This design was run with a modified .lib file in place of the original IHP SG13G2 PDK's. Gate delays, capacitances and power were changed (see the excerpt below), so these are not the results of the original IHP SG13G2. The PDK's .lef, .gds and wire RC files are unchanged.

==> src/rtl/mx_mul_bf16_pipe.sv <==
// ============================================================================
// Module      : mx_mul_bf16_pipe
// Description : Two-stage per-lane MX block-float multiplier producing packed
//               BF16 products. Define MX_MUL_RNE_EN for round-to-nearest-even;
//               otherwise rounding is half-up.
// Revision    : 1.0 - initial release
// ============================================================================
`default_nettype none

module mx_mul_bf16_pipe #(
    parameter int MANT_WIDTH = 5,
    parameter int LANES      = 4,
    parameter int BIAS       = 127
) (
    input  logic                        clk,
    input  logic                        rst_n,
    input  logic                        in_valid,
    output logic                        in_ready,
    input  logic [LANES-1:0]            sign_a,
    input  logic [LANES-1:0]            sign_b,
    input  logic [LANES*MANT_WIDTH-1:0] mant_a,
    input  logic [LANES*MANT_WIDTH-1:0] mant_b,
    input  logic [7:0]                  exp_a,
    input  logic [7:0]                  exp_b,
    output logic                        out_valid,
    input  logic                        out_ready,
    output logic [LANES*16-1:0]         bf16_out,
    output logic [LANES-1:0]            lane_ovf,
    output logic [LANES-1:0]            lane_unf,
    output logic [15:0]                 ovf_count,
    input  logic                        clr_count
);

    localparam int c_SIG_W  = MANT_WIDTH + 1;
    localparam int c_PROD_W = 2 * c_SIG_W;
    localparam int c_FRAC_W = 2 * MANT_WIDTH + 1;
    localparam int c_EXT_W  = c_FRAC_W + 9;
`ifdef MX_MUL_RNE_EN
    localparam bit c_RNE = 1'b1;
`else
    localparam bit c_RNE = 1'b0;
`endif

    // Pipeline state
    logic                        r_s1_valid;
    logic [LANES*c_PROD_W-1:0]   r_prod;
    logic [LANES-1:0]            r_sign;
    logic signed [9:0]           r_exp;
    logic                        r_zero;
    logic                        r_s2_valid;
    logic [LANES*16-1:0]         r_out;
    logic [LANES-1:0]            r_ovf;
    logic [LANES-1:0]            r_unf;
    logic [15:0]                 r_ovf_count;

    logic                        w_s2_adv;
    logic                        w_s1_load;
    logic                        w_s2_load;
    logic [LANES*c_PROD_W-1:0]   w_prod_in;
    logic signed [9:0]           w_exp_sum;
    logic [LANES*16-1:0]         w_res_bus;
    logic [LANES-1:0]            w_ovf_bus;
    logic [LANES-1:0]            w_unf_bus;
    logic [16:0]                 w_ovf_pop;
    logic [16:0]                 w_ovf_sum;

    assign w_s2_adv  = !r_s2_valid || out_ready;
    assign in_ready  = !r_s1_valid || w_s2_adv;
    assign w_s1_load = in_valid && in_ready;
    assign w_s2_load = r_s1_valid && w_s2_adv;
    assign w_exp_sum = 10'(exp_a) + 10'(exp_b) - 10'(BIAS);

    generate
        for (genvar i = 0; i < LANES; i++) begin : g_lane
            logic [c_PROD_W-1:0] w_sa;
            logic [c_PROD_W-1:0] w_sb;
            logic [c_PROD_W-1:0] w_prod;
            logic [c_FRAC_W-1:0] w_frac;
            logic [c_EXT_W-1:0]  w_ext;
            logic signed [11:0]  w_exp_norm;
            logic signed [11:0]  w_exp_fin;
            logic [6:0]          w_mant;
            logic                w_guard;
            logic                w_sticky;
            logic                w_inc;
            logic [7:0]          w_mant_rnd;
            logic [15:0]         w_res;
            logic                w_ovf;
            logic                w_unf;

            assign w_sa = {{(c_PROD_W-c_SIG_W){1'b0}}, 1'b1, mant_a[i*MANT_WIDTH +: MANT_WIDTH]};
            assign w_sb = {{(c_PROD_W-c_SIG_W){1'b0}}, 1'b1, mant_b[i*MANT_WIDTH +: MANT_WIDTH]};
            assign w_prod_in[i*c_PROD_W +: c_PROD_W] = w_sa * w_sb;
            assign w_prod = r_prod[i*c_PROD_W +: c_PROD_W];

            always_comb begin
                // Left-align the fraction so the rounding taps sit at fixed positions
                if (w_prod[c_PROD_W-1]) begin
                    w_frac     = w_prod[c_FRAC_W-1:0];
                    w_exp_norm = {{2{r_exp[9]}}, r_exp} + 12'sd1;
                end else begin
                    w_frac     = {w_prod[c_FRAC_W-2:0], 1'b0};
                    w_exp_norm = {{2{r_exp[9]}}, r_exp};
                end
                w_ext      = {w_frac, 9'b0};
                w_mant     = w_ext[c_EXT_W-1 -: 7];
                w_guard    = w_ext[c_EXT_W-8];
                w_sticky   = |w_ext[c_EXT_W-9:0];
                w_inc      = c_RNE ? (w_guard & (w_sticky | w_mant[0])) : w_guard;
                w_mant_rnd = {1'b0, w_mant} + {7'b0, w_inc};
                w_exp_fin  = w_exp_norm + $signed({11'b0, w_mant_rnd[7]});

                w_res = {r_sign[i], 15'b0};
                w_ovf = 1'b0;
                w_unf = 1'b0;
                if (r_zero) begin
                    w_res = {r_sign[i], 15'b0};
                end else if (w_exp_fin <= 12'sd0) begin
                    w_unf = 1'b1;
                end else if (w_exp_fin >= 12'sd255) begin
                    w_res = {r_sign[i], 8'hFF, 7'b0};
                    w_ovf = 1'b1;
                end else begin
                    w_res = {r_sign[i], w_exp_fin[7:0], (w_mant_rnd[7] ? 7'b0 : w_mant_rnd[6:0])};
                end
            end

            assign w_res_bus[i*16 +: 16] = w_res;
            assign w_ovf_bus[i]          = w_ovf;
            assign w_unf_bus[i]          = w_unf;
        end
    endgenerate

    always_comb begin
        w_ovf_pop = '0;
        for (int k = 0; k < LANES; k++) begin
            w_ovf_pop = w_ovf_pop + 17'(r_ovf[k]);
        end
        w_ovf_sum = {1'b0, r_ovf_count} + w_ovf_pop;
    end

    always_ff @(posedge clk or negedge rst_n) begin
        if (!rst_n) begin
            r_s1_valid <= 1'b0;
            r_prod     <= '0;
            r_sign     <= '0;
            r_exp      <= '0;
            r_zero     <= 1'b0;
        end else begin
            if (in_ready) begin
                r_s1_valid <= in_valid;
            end
            if (w_s1_load) begin
                r_prod <= w_prod_in;
                r_sign <= sign_a ^ sign_b;
                r_exp  <= w_exp_sum;
                r_zero <= (exp_a == 8'd0) || (exp_b == 8'd0);
            end
        end
    end

    always_ff @(posedge clk or negedge rst_n) begin
        if (!rst_n) begin
            r_s2_valid <= 1'b0;
            r_out      <= '0;
            r_ovf      <= '0;
            r_unf      <= '0;
        end else begin
            if (w_s2_adv) begin
                r_s2_valid <= r_s1_valid;
            end
            if (w_s2_load) begin
                r_out <= w_res_bus;
                r_ovf <= w_ovf_bus;
                r_unf <= w_unf_bus;
            end
        end
    end

    // Clear wins over a same-cycle increment
    always_ff @(posedge clk or negedge rst_n) begin
        if (!rst_n) begin
            r_ovf_count <= '0;
        end else if (clr_count) begin
            r_ovf_count <= '0;
        end else if (r_s2_valid && out_ready) begin
            r_ovf_count <= w_ovf_sum[16] ? 16'hFFFF : w_ovf_sum[15:0];
        end
    end

    assign out_valid = r_s2_valid;
    assign bf16_out  = r_out;
    assign lane_ovf  = r_ovf;
    assign lane_unf  = r_unf;
    assign ovf_count = r_ovf_count;

endmodule

`default_nettype wire

==> config.mk <==
export PLATFORM = ihp-sg13g2
export DESIGN_NAME = mx_mul_bf16_pipe
export DESIGN_NICKNAME = d
export VERILOG_FILES = /design/src/rtl/mx_mul_bf16_pipe.sv
export SDC_FILE = /design/constraint.sdc
export NUM_CORES = 1
export LEC_CHECK = 0
export BUFFER_PORTS_ARGS = -buffer_cell sg13g2_buf_2
export CAP_MARGIN = 10
export CORE_ASPECT_RATIO = 1.2
export CORE_UTILIZATION = 25
export DETAILED_ROUTE_END_ITERATION = 10
export GPL_TIMING_DRIVEN = 0
export LIB_FILES = /design/modified/sg13g2_stdcell_typ_1p20V_25C.lib
export PLACE_DENSITY_LB_ADDON = 0.08
export SYNTH_ARGS = -nofsm -noshare
export SYNTH_HDL_FRONTEND = slang
export SYNTH_SLANG_ARGS = --single-unit
==> constraint.sdc <==
create_clock -name clk -period 2.8 [get_ports clk]
set_clock_uncertainty 0.15 [all_clocks]
set_input_delay 0.56 -clock clk [delete_from_list [all_inputs] [get_ports clk]]
set_output_delay 0.56 -clock clk [all_outputs]
set_load 0.005 [all_outputs]
==> ihp-sg13g2_excerpts/config.mk <==
# Some lines of ihp-sg13g2/config.mk
# A value set with ?= is a default, which the design's own settings replace.
export DONT_USE_CELLS += \
sg13g2_lgcp_1 \
sg13g2_sighold \
sg13g2_slgcp_1 \
sg13g2_dfrbp_2
export IO_PLACER_V ?= Metal2
export IO_PLACER_H ?= Metal3
export MIN_ROUTING_LAYER    ?= Metal2
export MAX_ROUTING_LAYER    ?= Metal5
==> ihp-sg13g2_excerpts/tech.lef <==
# Some lines of ihp-sg13g2/lef/sg13g2_tech.lef
LAYER Metal1
  TYPE ROUTING ;
  DIRECTION HORIZONTAL ;
  PITCH 0.42 ;
  WIDTH 0.16 ;
END Metal1
LAYER Metal2
  TYPE ROUTING ;
  DIRECTION VERTICAL ;
  PITCH 0.48 ;
  WIDTH 0.20 ;
END Metal2
LAYER Metal3
  TYPE ROUTING ;
  DIRECTION HORIZONTAL ;
  PITCH 0.42 ;
  WIDTH 0.20 ;
END Metal3
LAYER Metal4
  TYPE ROUTING ;
  DIRECTION VERTICAL ;
  PITCH 0.48 ;
  WIDTH 0.20 ;
END Metal4
LAYER Metal5
  TYPE ROUTING ;
  DIRECTION HORIZONTAL ;
  PITCH 0.42 ;
  WIDTH 0.20 ;
END Metal5
# Some lines of ihp-sg13g2/lef/sg13g2_stdcell.lef
SITE CoreSite
  CLASS CORE ;
  SIZE 0.48 BY 3.78 ;
END CoreSite
==> ihp-sg13g2_excerpts/setRC.tcl <==
# Some lines of ihp-sg13g2/setRC.tcl
# Resistance in kohm and capacitance in pF, per um of wire. Final timing uses extracted values instead.
set_layer_rc -layer Metal2 -resistance 2.53519E-03 -capacitance 1.69121E-04
set_layer_rc -layer Metal3 -resistance 1.54329E-03 -capacitance 1.82832E-04
set_layer_rc -layer Metal4 -resistance 6.31424E-04 -capacitance 1.66454E-04
set_layer_rc -layer Metal5 -resistance 6.84051E-04 -capacitance 8.57431E-05
set_wire_rc -signal -resistance 2.07259E-03 -capacitance 1.73072E-04
set_wire_rc -clock -resistance 2.48603E-03 -capacitance 1.44812E-04
==> ihp-sg13g2_excerpts/modified/cells.lib <==
/* Modified .lib (not the original IHP SG13G2 values) */
/* An excerpt, not the whole library; the values are the modified ones that the flow read. Cells:
   for some kinds of gate, the type with the most total area after synthesis. Some cells of the
   worst setup path after synthesis are included. Delay tables are given for some arcs of that path,
   cut to the rows and columns near its slews and loads. Of an arc's conditions, only those that set
   its delay on the path are kept. Further tables are examples, with their first few index points
   only. Other cells, attributes and tables are omitted. */
/* /design/modified/sg13g2_stdcell_typ_1p20V_25C.lib (modified) */
library (sg13g2_stdcell_typ_1p20V_25C) {
  delay_model : table_lookup;
  capacitive_load_unit (1,pf);
  leakage_power_unit : "1pW";
  time_unit : "1ns";
  voltage_unit : "1V";
  nom_voltage : 1.2;
  power_lut_template (POWER_7x7ds1) {
    variable_1 : input_transition_time;
    variable_2 : total_output_net_capacitance;
  }
  lu_table_template (TIMING_DELAY_7x7ds1) {
    variable_1 : input_net_transition;
    variable_2 : total_output_net_capacitance;
  }
  power_lut_template (passive_POWER_7x1ds1) {
    variable_1 : input_transition_time;
  }
  cell (sg13g2_a21oi_1) {
    area : 9.072;
    cell_leakage_power : 125.925;
    pin (Y) {
      direction : "output";
      function : "!((A1*A2)+B1)";
    }
    pin (A1) {
      direction : "input";
      capacitance : 0.00367698;
    }
    pin (A2) {
      direction : "input";
      capacitance : 0.00372038;
    }
    pin (B1) {
      direction : "input";
      capacitance : 0.00351151;
    }
  }
  cell (sg13g2_a221oi_1) {
    area : 14.5152;
    pin (Y) {
      direction : "output";
      function : "!((A1*A2)+(B1*B2)+C1)";
      timing () {
        related_pin : "B2";
        timing_sense : negative_unate;
        timing_type : combinational;
        when : "(A1 * !A2 * B1 * !C1)";
        cell_rise (TIMING_DELAY_7x7ds1) {
          index_1 ("0.0186, 0.0966");
          index_2 ("0.001, 0.0234");
          values ( \
            "0.129877, 0.371349", \
            "0.164883, 0.408484" \
          );
        }
      }
    }
    pin (A1) {
      direction : "input";
      capacitance : 0.00361919;
    }
    pin (A2) {
      direction : "input";
      capacitance : 0.00366301;
    }
    pin (B1) {
      direction : "input";
      capacitance : 0.00356793;
    }
    pin (B2) {
      direction : "input";
      capacitance : 0.00368512;
    }
    pin (C1) {
      direction : "input";
      capacitance : 0.0034842;
    }
  }
  cell (sg13g2_and2_1) {
    area : 9.072;
    cell_leakage_power : 105.96;
    pin (X) {
      direction : "output";
      function : "(A*B)";
      timing () {
        related_pin : "A";
        timing_sense : positive_unate;
        timing_type : combinational;
        cell_rise (TIMING_DELAY_7x7ds1) {
          index_1 ("0.0186, 0.0966");
          index_2 ("0.001, 0.0234, 0.039");
          values ( \
            "0.0735902, 0.149941, 0.198451", \
            "0.109321, 0.186752, 0.235178" \
          );
        }
      }
    }
    pin (A) {
      direction : "input";
      capacitance : 0.00320363;
    }
    pin (B) {
      direction : "input";
      capacitance : 0.00319551;
    }
  }
  cell (sg13g2_buf_1) {
    area : 7.2576;
    cell_leakage_power : 84.9441;
    pin (X) {
      direction : "output";
      function : "A";
    }
    pin (A) {
      direction : "input";
      capacitance : 0.00226339;
    }
  }
  cell (sg13g2_buf_2) {
    area : 9.072;
    pin (X) {
      direction : "output";
      function : "A";
      timing () {
        related_pin : "A";
        timing_sense : positive_unate;
        timing_type : combinational;
        cell_rise (TIMING_DELAY_7x7ds1) {
          index_1 ("0.0186, 0.0966, 0.174");
          index_2 ("0.001, 0.0468");
          values ( \
            "0.0470974, 0.10601", \
            "0.0785471, 0.138367", \
            "0.0988957, 0.15996" \
          );
        }
      }
    }
    pin (A) {
      direction : "input";
      capacitance : 0.00261926;
    }
  }
  cell (sg13g2_dfrbpq_1) {
    area : 48.9888;
    cell_leakage_power : 500.306;
    pin (Q) {
      direction : "output";
      function : "IQ";
      timing () {
        related_pin : "CLK";
        timing_sense : non_unate;
        timing_type : rising_edge;
        cell_rise (TIMING_DELAY_7x7ds1) {
          index_1 ("0.0186, 0.0966, 0.174");
          index_2 ("0.001, 0.0234");
          values ( \
            "0.154749, 0.21934", \
            "0.191944, 0.257105", \
            "0.217356, 0.282398" \
          );
        }
      }
    }
    pin (CLK) {
      direction : "input";
      capacitance : 0.00285277;
      internal_power () {
        rise_power (passive_POWER_7x1ds1) {
          index_1 ("0.0186, 0.0966, 0.174");
          values ( \
            "0.00994212, 0.00959445, 0.00961821" \
          );
        }
      }
    }
    pin (D) {
      direction : "input";
      capacitance : 0.00146221;
    }
    pin (RESET_B) {
      direction : "input";
      capacitance : 0.00523926;
    }
    ff (IQ,IQN) {
      clear : "RESET_B'";
      clocked_on : "CLK";
      next_state : "D";
    }
  }
  cell (sg13g2_inv_1) {
    area : 5.4432;
    cell_leakage_power : 32.7617;
    pin (Y) {
      direction : "output";
      function : "!(A)";
      timing () {
        related_pin : "A";
        timing_sense : negative_unate;
        timing_type : combinational;
        cell_fall (TIMING_DELAY_7x7ds1) {
          index_1 ("0.0186, 0.0966");
          index_2 ("0.0234, 0.039");
          values ( \
            "0.0634904, 0.093815", \
            "0.103708, 0.136824" \
          );
        }
      }
    }
    pin (A) {
      direction : "input";
      capacitance : 0.00321154;
    }
  }
  cell (sg13g2_mux2_1) {
    area : 18.144;
    cell_leakage_power : 263.583;
    pin (X) {
      direction : "output";
      function : "(!S*A0)+(S*A1)";
      timing () {
        related_pin : "S";
        timing_sense : negative_unate;
        timing_type : combinational;
        when : "(A0 * !A1)";
        cell_fall (TIMING_DELAY_7x7ds1) {
          index_1 ("0.0186, 0.0966, 0.174, 0.3294");
          index_2 ("0.001, 0.0234");
          values ( \
            "0.130291, 0.192403", \
            "0.161672, 0.223717", \
            "0.18167, 0.243604", \
            "0.210355, 0.272377" \
          );
        }
      }
    }
    pin (A0) {
      direction : "input";
      capacitance : 0.00247469;
    }
    pin (A1) {
      direction : "input";
      capacitance : 0.0025673;
    }
    pin (S) {
      direction : "input";
      capacitance : 0.00449478;
    }
  }
  cell (sg13g2_nand2_1) {
    area : 7.2576;
    cell_leakage_power : 45.4975;
    pin (Y) {
      direction : "output";
      function : "!(A*B)";
      timing () {
        related_pin : "B";
        timing_sense : negative_unate;
        timing_type : combinational;
        cell_rise (TIMING_DELAY_7x7ds1) {
          index_1 ("0.0186, 0.0966");
          index_2 ("0.001, 0.0234");
          values ( \
            "0.0288622, 0.0983583", \
            "0.0569379, 0.145486" \
          );
        }
      }
    }
    pin (A) {
      direction : "input";
      capacitance : 0.00389601;
    }
    pin (B) {
      direction : "input";
      capacitance : 0.00402046;
    }
  }
  cell (sg13g2_nor2_1) {
    area : 7.2576;
    cell_leakage_power : 70.485;
    pin (Y) {
      direction : "output";
      function : "!(A+B)";
    }
    pin (A) {
      direction : "input";
      capacitance : 0.00419614;
    }
    pin (B) {
      direction : "input";
      capacitance : 0.0040283;
    }
  }
  cell (sg13g2_nor3_2) {
    area : 16.3296;
    pin (Y) {
      direction : "output";
      function : "!(A+B+C)";
      timing () {
        related_pin : "C";
        timing_sense : negative_unate;
        timing_type : combinational;
        cell_rise (TIMING_DELAY_7x7ds1) {
          index_1 ("0.0966, 0.174");
          index_2 ("0.001, 0.0468");
          values ( \
            "0.0493645, 0.200816", \
            "0.0594917, 0.222548" \
          );
        }
      }
    }
    pin (A) {
      direction : "input";
      capacitance : 0.00794837;
    }
    pin (B) {
      direction : "input";
      capacitance : 0.00793748;
    }
    pin (C) {
      direction : "input";
      capacitance : 0.00768915;
    }
  }
  cell (sg13g2_o21ai_1) {
    area : 9.072;
    cell_leakage_power : 107.644;
    pin (Y) {
      direction : "output";
      function : "!((A1+A2)*B1)";
      timing () {
        related_pin : "A1";
        timing_sense : negative_unate;
        timing_type : combinational;
        cell_rise (TIMING_DELAY_7x7ds1) {
          index_1 ("0.0186, 0.0966");
          index_2 ("0.001, 0.0234, 0.039");
          values ( \
            "0.0634994, 0.212446, 0.314435", \
            "0.0905809, 0.24323, 0.345488" \
          );
        }
      }
      internal_power () {
        related_pin : "B1";
        rise_power (POWER_7x7ds1) {
          index_1 ("0.0186, 0.0966");
          index_2 ("0.001, 0.0234");
          values ( \
            "0.0012083, 0.00157471", \
            "0.00109887, 0.00140631" \
          );
        }
      }
    }
    pin (A1) {
      direction : "input";
      capacitance : 0.00377614;
    }
    pin (A2) {
      direction : "input";
      capacitance : 0.00374147;
    }
    pin (B1) {
      direction : "input";
      capacitance : 0.00359479;
    }
  }
  cell (sg13g2_or2_1) {
    area : 9.072;
    cell_leakage_power : 72.3838;
    pin (X) {
      direction : "output";
      function : "(A+B)";
    }
    pin (A) {
      direction : "input";
      capacitance : 0.00288844;
    }
    pin (B) {
      direction : "input";
      capacitance : 0.00268763;
    }
  }
  cell (sg13g2_or3_1) {
    area : 12.7008;
    pin (X) {
      direction : "output";
      function : "(A+B+C)";
      timing () {
        related_pin : "C";
        timing_sense : positive_unate;
        timing_type : combinational;
        cell_fall (TIMING_DELAY_7x7ds1) {
          index_1 ("0.0186, 0.0966");
          index_2 ("0.001, 0.0234, 0.039");
          values ( \
            "0.0811008, 0.134899, 0.162553", \
            "0.10174, 0.156007, 0.183442" \
          );
        }
      }
    }
    pin (A) {
      direction : "input";
      capacitance : 0.00303525;
    }
    pin (B) {
      direction : "input";
      capacitance : 0.00295733;
    }
    pin (C) {
      direction : "input";
      capacitance : 0.0028116;
    }
  }
  cell (sg13g2_xnor2_1) {
    area : 14.5152;
    cell_leakage_power : 188.924;
    pin (Y) {
      direction : "output";
      function : "!(A^B)";
      timing () {
        related_pin : "A";
        timing_sense : non_unate;
        timing_type : combinational;
        cell_rise (TIMING_DELAY_7x7ds1) {
          index_1 ("0.0186, 0.0966");
          index_2 ("0.001, 0.0234, 0.039");
          values ( \
            "0.0511323, 0.17523, 0.259766", \
            "0.0770215, 0.205468, 0.290346" \
          );
        }
      }
      internal_power () {
        related_pin : "B";
        rise_power (POWER_7x7ds1) {
          index_1 ("0.0186, 0.0966, 0.174");
          index_2 ("0.001, 0.0234");
          values ( \
            "0.00620463, 0.00617885", \
            "0.00594163, 0.00606459", \
            "0.00594598, 0.00607547" \
          );
        }
      }
    }
    pin (A) {
      direction : "input";
      capacitance : 0.00674615;
    }
    pin (B) {
      direction : "input";
      capacitance : 0.00610597;
    }
  }
}
# results with the modified .lib
---- Cells and area after synthesis, for the excerpt's cell types ----
instances and area
  cell                           number  total area (um^2)
  dfrbpq_1                       145     7103.4
  o21ai_1                        233     2113.8
  xnor2_1                        143     2075.7
  nand2_1                        253     1836.2
  buf_1                          207     1502.3
  a21oi_1                        165     1496.9
  nor2_1                         122     885.4
  a221oi_1                       52      754.8
  mux2_1                         41      743.9
  and2_1                         73      662.3
  buf_2                          48      435.5
  inv_1                          78      424.6
  or2_1                          29      263.1
  or3_1                          8       101.6
  nor3_2                         1       16.3
  types not in the excerpt (20)  543     6137.6
  total                          2141    26553.3

---- Worst setup path after synthesis, arc by arc ----
Ideal clock, no wire load.
start of the path
  path type ............................... input port to flip-flop
  input arrival ........................... 0.5600 ns
arcs
  cell      pins   transitions  input transition (ns)  fanout  load capacitance (pF)  arc delay (ns)
  buf_2     A->X   rise->rise   0.0000                 6       0.0221                 0.0667
  buf_4     A->X   rise->rise   0.0466                 10      0.0387                 0.0981
  inv_1     A->Y   rise->fall   0.0468                 7       0.0261                 0.0834
  a221oi_1  B2->Y  fall->rise   0.0773                 1       0.0038                 0.1864
  a21oi_1   A2->Y  rise->fall   0.1441                 2       0.0115                 0.1651
  nor3_2    C->Y   fall->rise   0.1178                 6       0.0276                 0.1419
  mux2_1    S->X   rise->fall   0.1512                 3       0.0113                 0.2043
  nand2_1   B->Y   fall->rise   0.0554                 2       0.0108                 0.0764
  mux2_1    S->X   rise->fall   0.0685                 1       0.0027                 0.1551
  or3_1     C->X   fall->fall   0.0329                 1       0.0022                 0.0879
  buf_1     A->X   fall->fall   0.0235                 3       0.0140                 0.0730
  a221oi_1  B2->Y  fall->rise   0.0441                 1       0.0027                 0.1593
  buf_2     A->X   rise->rise   0.1261                 4       0.0190                 0.1100
  mux2_1    S->X   rise->fall   0.0450                 1       0.0035                 0.1479
  a22oi_1   B1->Y  fall->rise   0.0367                 1       0.0014                 0.0808
at the end point
  data arrival time ....................... 2.3964 ns
  required time ........................... 2.5202 ns
  setup slack ............................. 0.1239 ns

# results with the modified .lib
==> metrics.md <==
| Metric | Value |
|---|---|
| Outcome | complete, but fails checks |
| Failing checks | fanout limit |
| Sequential Power Share | 0.359 |
| CTS Sinks | 145 |
| Synth-to-Final Area Change | 19.6% |
| Reg2reg end | bf16_out[61]$_DFFE_PN0P_ |
| R2R Setup Slk | 0.19 ns |
| WP buf/inv | 9 |
| Comb pwr share | 0.330 |
| # fillers | 7,334 |
| Seq cells post-synth | 145 |
| Sequential-to-total area share from yosys stat | 0.268 |
| Share of Yosys cell area claimed by the top area cell type | 0.268 |
| Top cells by area, synth | dfrbpq_1 (27%), o21ai_1 (8.0%), xnor2_1 (7.8%) |
| # DRC | 0 |
| Slowest CP cell | a221oi_1 |
| Number of routed nets with antenna violations | 0 |
| Layout Nets | 2,588 |
| Max_slew headroom | 0.773 |
| Clk buf depth | 3 |
| Rows | 94 |
| Starting Density | 0.252 |
| Total GRT Usage | 0.0733 |
| I/O pin count | 159 |
| Leakage | 4.34 µW |
| H-tree depth | 5 |
| Syn avg cell area | 12.4 µm² |
| Tap cells | 0 |
| Worst Setup SP | mant_a[8] |
| Mapped Cells | 2,141 |
| Global placer's final weighted congestion | 0.499 |
| Die height | 392 µm |
| Most common cell in the netlist | nand2_1 |
| Hold slack | 0.133 ns |
| CP max stage delay | 0.20 ns |
| Drt total wl | 74.9 mm |
| CTS root buf | buf_16 |
| End of the critical path | r_prod[23]$_DFFE_PN0P_ |
| Final slew viol count | 0 |
| Max-cap violation count | 0 |
| Pwr Density | 306 nW/µm² |
| Top delay family on crit path | buffers and inverters |
| Worst Tran Pin Value | 0.568 ns |
| Max Clock Freq | 373 MHz |
| Die W | 333 µm |
| Post-synth top cells | nand2_1 (253), o21ai_1 (233), buf_1 (207) |
| Main synth FF type | dfrbpq_1 |
| Worst r2r src | r_exp[4]$_DFFE_PN0P_ |
| CTS tree | built |
| Worst Hold Class | reg -> reg |
| Hold path startpoint | r_sign[3]$_DFFE_PN0P_ |
| CP Data Arrival Time | 2.65 ns |
| Syn nets | 2,210 |
| Detail Placement HPWL | 61.5 mm |
| RSZ-0062 raised after global routing | true |
| Synth cell types | 35 |
| First-pass GRT wire length | 112 mm |
| Warnings, synthesis | 1 |
| Switching Share | 0.326 |
| Switch Pwr | 3160 µW |
| Critical path class | in -> reg |
| Mapped Area | 26,600 µm² |
| Worst-path fanout max | 8 |
| Clock-pin slew on the worst setup and hold paths | 0.02 ns |
| Startpoint types | input port |
| Hold_buf cts | 0 |
| DR vias | 15,700 |
| Pre-CTS WS | -0.667 ns |
| # diodes | 0 |
| Hold Fails Final Rpt | 0 |
| Peak supply drop | 6400 µV |
| Power, Total | 9720 µW |
| FF-to-FF path depth | 17 |
| Core area | 106,000 µm² |
| Iteration-0 DRC Markers | 818 |
| Vias per cell | 6.19 |
| Overflow after GRT | 0 |
| Clock Power Share | 0.312 |
| Worst setup EP type | flop |
| Vias in the first global route | 15,800 |
| Largest net degree at the start of global routing | 17 |
| Max-fanout violation count | 1 |
| Number of buffers created by CTS | 49 |
| Critical Path Most Common Cell | buf_2 |
| Tmin final | 2.68 ns |
| Critical path depth | 19 |
| I/O Buffers | 111 |
| Drt wl/cell | 29.6 µm |
| Area leader, netlist | dfrbpq_1 |
| Setup-failing EPs final | 0 |
| Antenna violations before repair | 0 |
| Worst path cell trace | buf_2 > buf_4 > buf_2 > buf_2 > buf_2 > a21oi_1 > a221oi_1 > buf_2 > and2_1 > buf_1 > mux2_1 > nand2b_1 > and2_1 > buf_1 > a221oi_1 > buf_2 > a21oi_2 > o21ai_1 > mux2_1 |
| Share of post-route cells with drive strength above 1 | 0.125 |
| Post-route clock period utilization | 0.957 |
| Worst skew pair latency | 0.24 ns |
| Drt first pass iters | 5 |
| P_int | 6550 µW |
| DIE AREA | 130,000 µm² |
| WP data required | 2.77 ns |
| Worst Slack Setup Final | 0.119 ns |
==> area by class of cell <==
cell class	instances	area, µm²	area share
buffer	271	2270	0.0715
timing repair buffer	328	2790	0.0878
clock buffer	49	2220	0.0700
sequential	145	7100	0.224
clock inverter	15	81.6	0.00257
inverter	78	439	0.0138
multi-input combinational	1646	16900	0.531
==> cells by family (layout without fill, tap and decap cells) <==
group	after synthesis	in the layout	synth area share
AOI/OAI and AO/OA	602	602	0.233
xor gates and xnor gates	193	193	0.106
buffers and inverters	350	741	0.101
DFF	145	145	0.268
muxes	41	41	0.0280
and+or+nand+nor	810	810	0.265
==> worst min-delay path by stage <==
stage | to | slack (ns) | cells after the start
floorplan | r_sign[0]$_DFFE_PN0P_ | 0.12 | 2
finish | r_sign[3]$_DFFE_PN0P_ | 0.13 | 2
CTS | r_sign[3]$_DFFE_PN0P_ | 0.13 | 2
detailed placement | r_sign[3]$_DFFE_PN0P_ | 0.13 | 2
global route | bf16_out[4]$_DFFE_PN0P_ | 0.15 | 2
global placement | r_sign[3]$_DFFE_PN0P_ | 0.13 | 2
==> layer usage <==
layer | vias to the layer above | routed length (µm) | global-route usage
Metal5 | - | 16 | 0
Metal4 | 4 | 1360 | 0.000848
Metal3 | 249 | 33200 | 0.116
Metal2 | 7254 | 40300 | 0.182
Metal1 | 8157 | - | -
==> registers in the layout, summed over array words and instances, names as in the netlist <==
signal	cells
r_sign	4
r_prod	40
r_exp	10
bf16_out	64
r_s1_valid	1
r_zero	1
lane_unf	4
out_valid	1
ovf_count	16
lane_ovf	4
==> cell usage in the layout, fill, tap and decap left out, drive strengths merged, types with 73 or more instances in the layout <==
master,instances
a21o,87
and2,73
buf,648
nor2,122
xnor2,143
a21oi,169
dfrbpq,145
o21ai,233
inv,93
nand2,256
==> tightest hold or removal path: stages (launching register included) <==
cell and delay, ns:
dfrbpq_1 0.17, nand2_1 0.04, o21ai_1 0.04
==> power by group through the flow <==
| stage | sequential, µW | combinational (µW) | clock (µW) |
|---|---|---|---|
| 4_1_cts | 3510 | 3170 | 3060 |
| 3_3_place_gp | 3530 | 2990 | 0 |
| 3_5_place_dp | 3520 | 3120 | 0 |
| 5_1_grt | 3550 | 3600 | 3180 |
| 6_report | 3480 | 3210 | 3030 |
| 2_1_floorplan | 3430 | 2110 | 0 |
==> metrics by stage <==
stage	setup TNS [ns]	std cells	area, µm²	utilization
after floorplan	0	2141	26600	-
after global placement	-2.24	2252	27600	0.261
after detailed placement	-7.32	2391	28600	0.271
after CTS	-0.0249	2484	31200	0.295
after global routing	-0.0236	2532	31800	0.301
final	0	2532	31800	0.301
==> repair_timing <==
| action | CTS | global route |
|---|---|---|
| pin swaps | 19 | 40 |
| endpoints found under the hold margin | 0 | 0 |
| setup endpoints to repair | 26 | 42 |
| resized for setup | 17 | 60 |
| setup buffers | 29 | 49 |
Note: power is estimated with default switching activity, not from simulation.
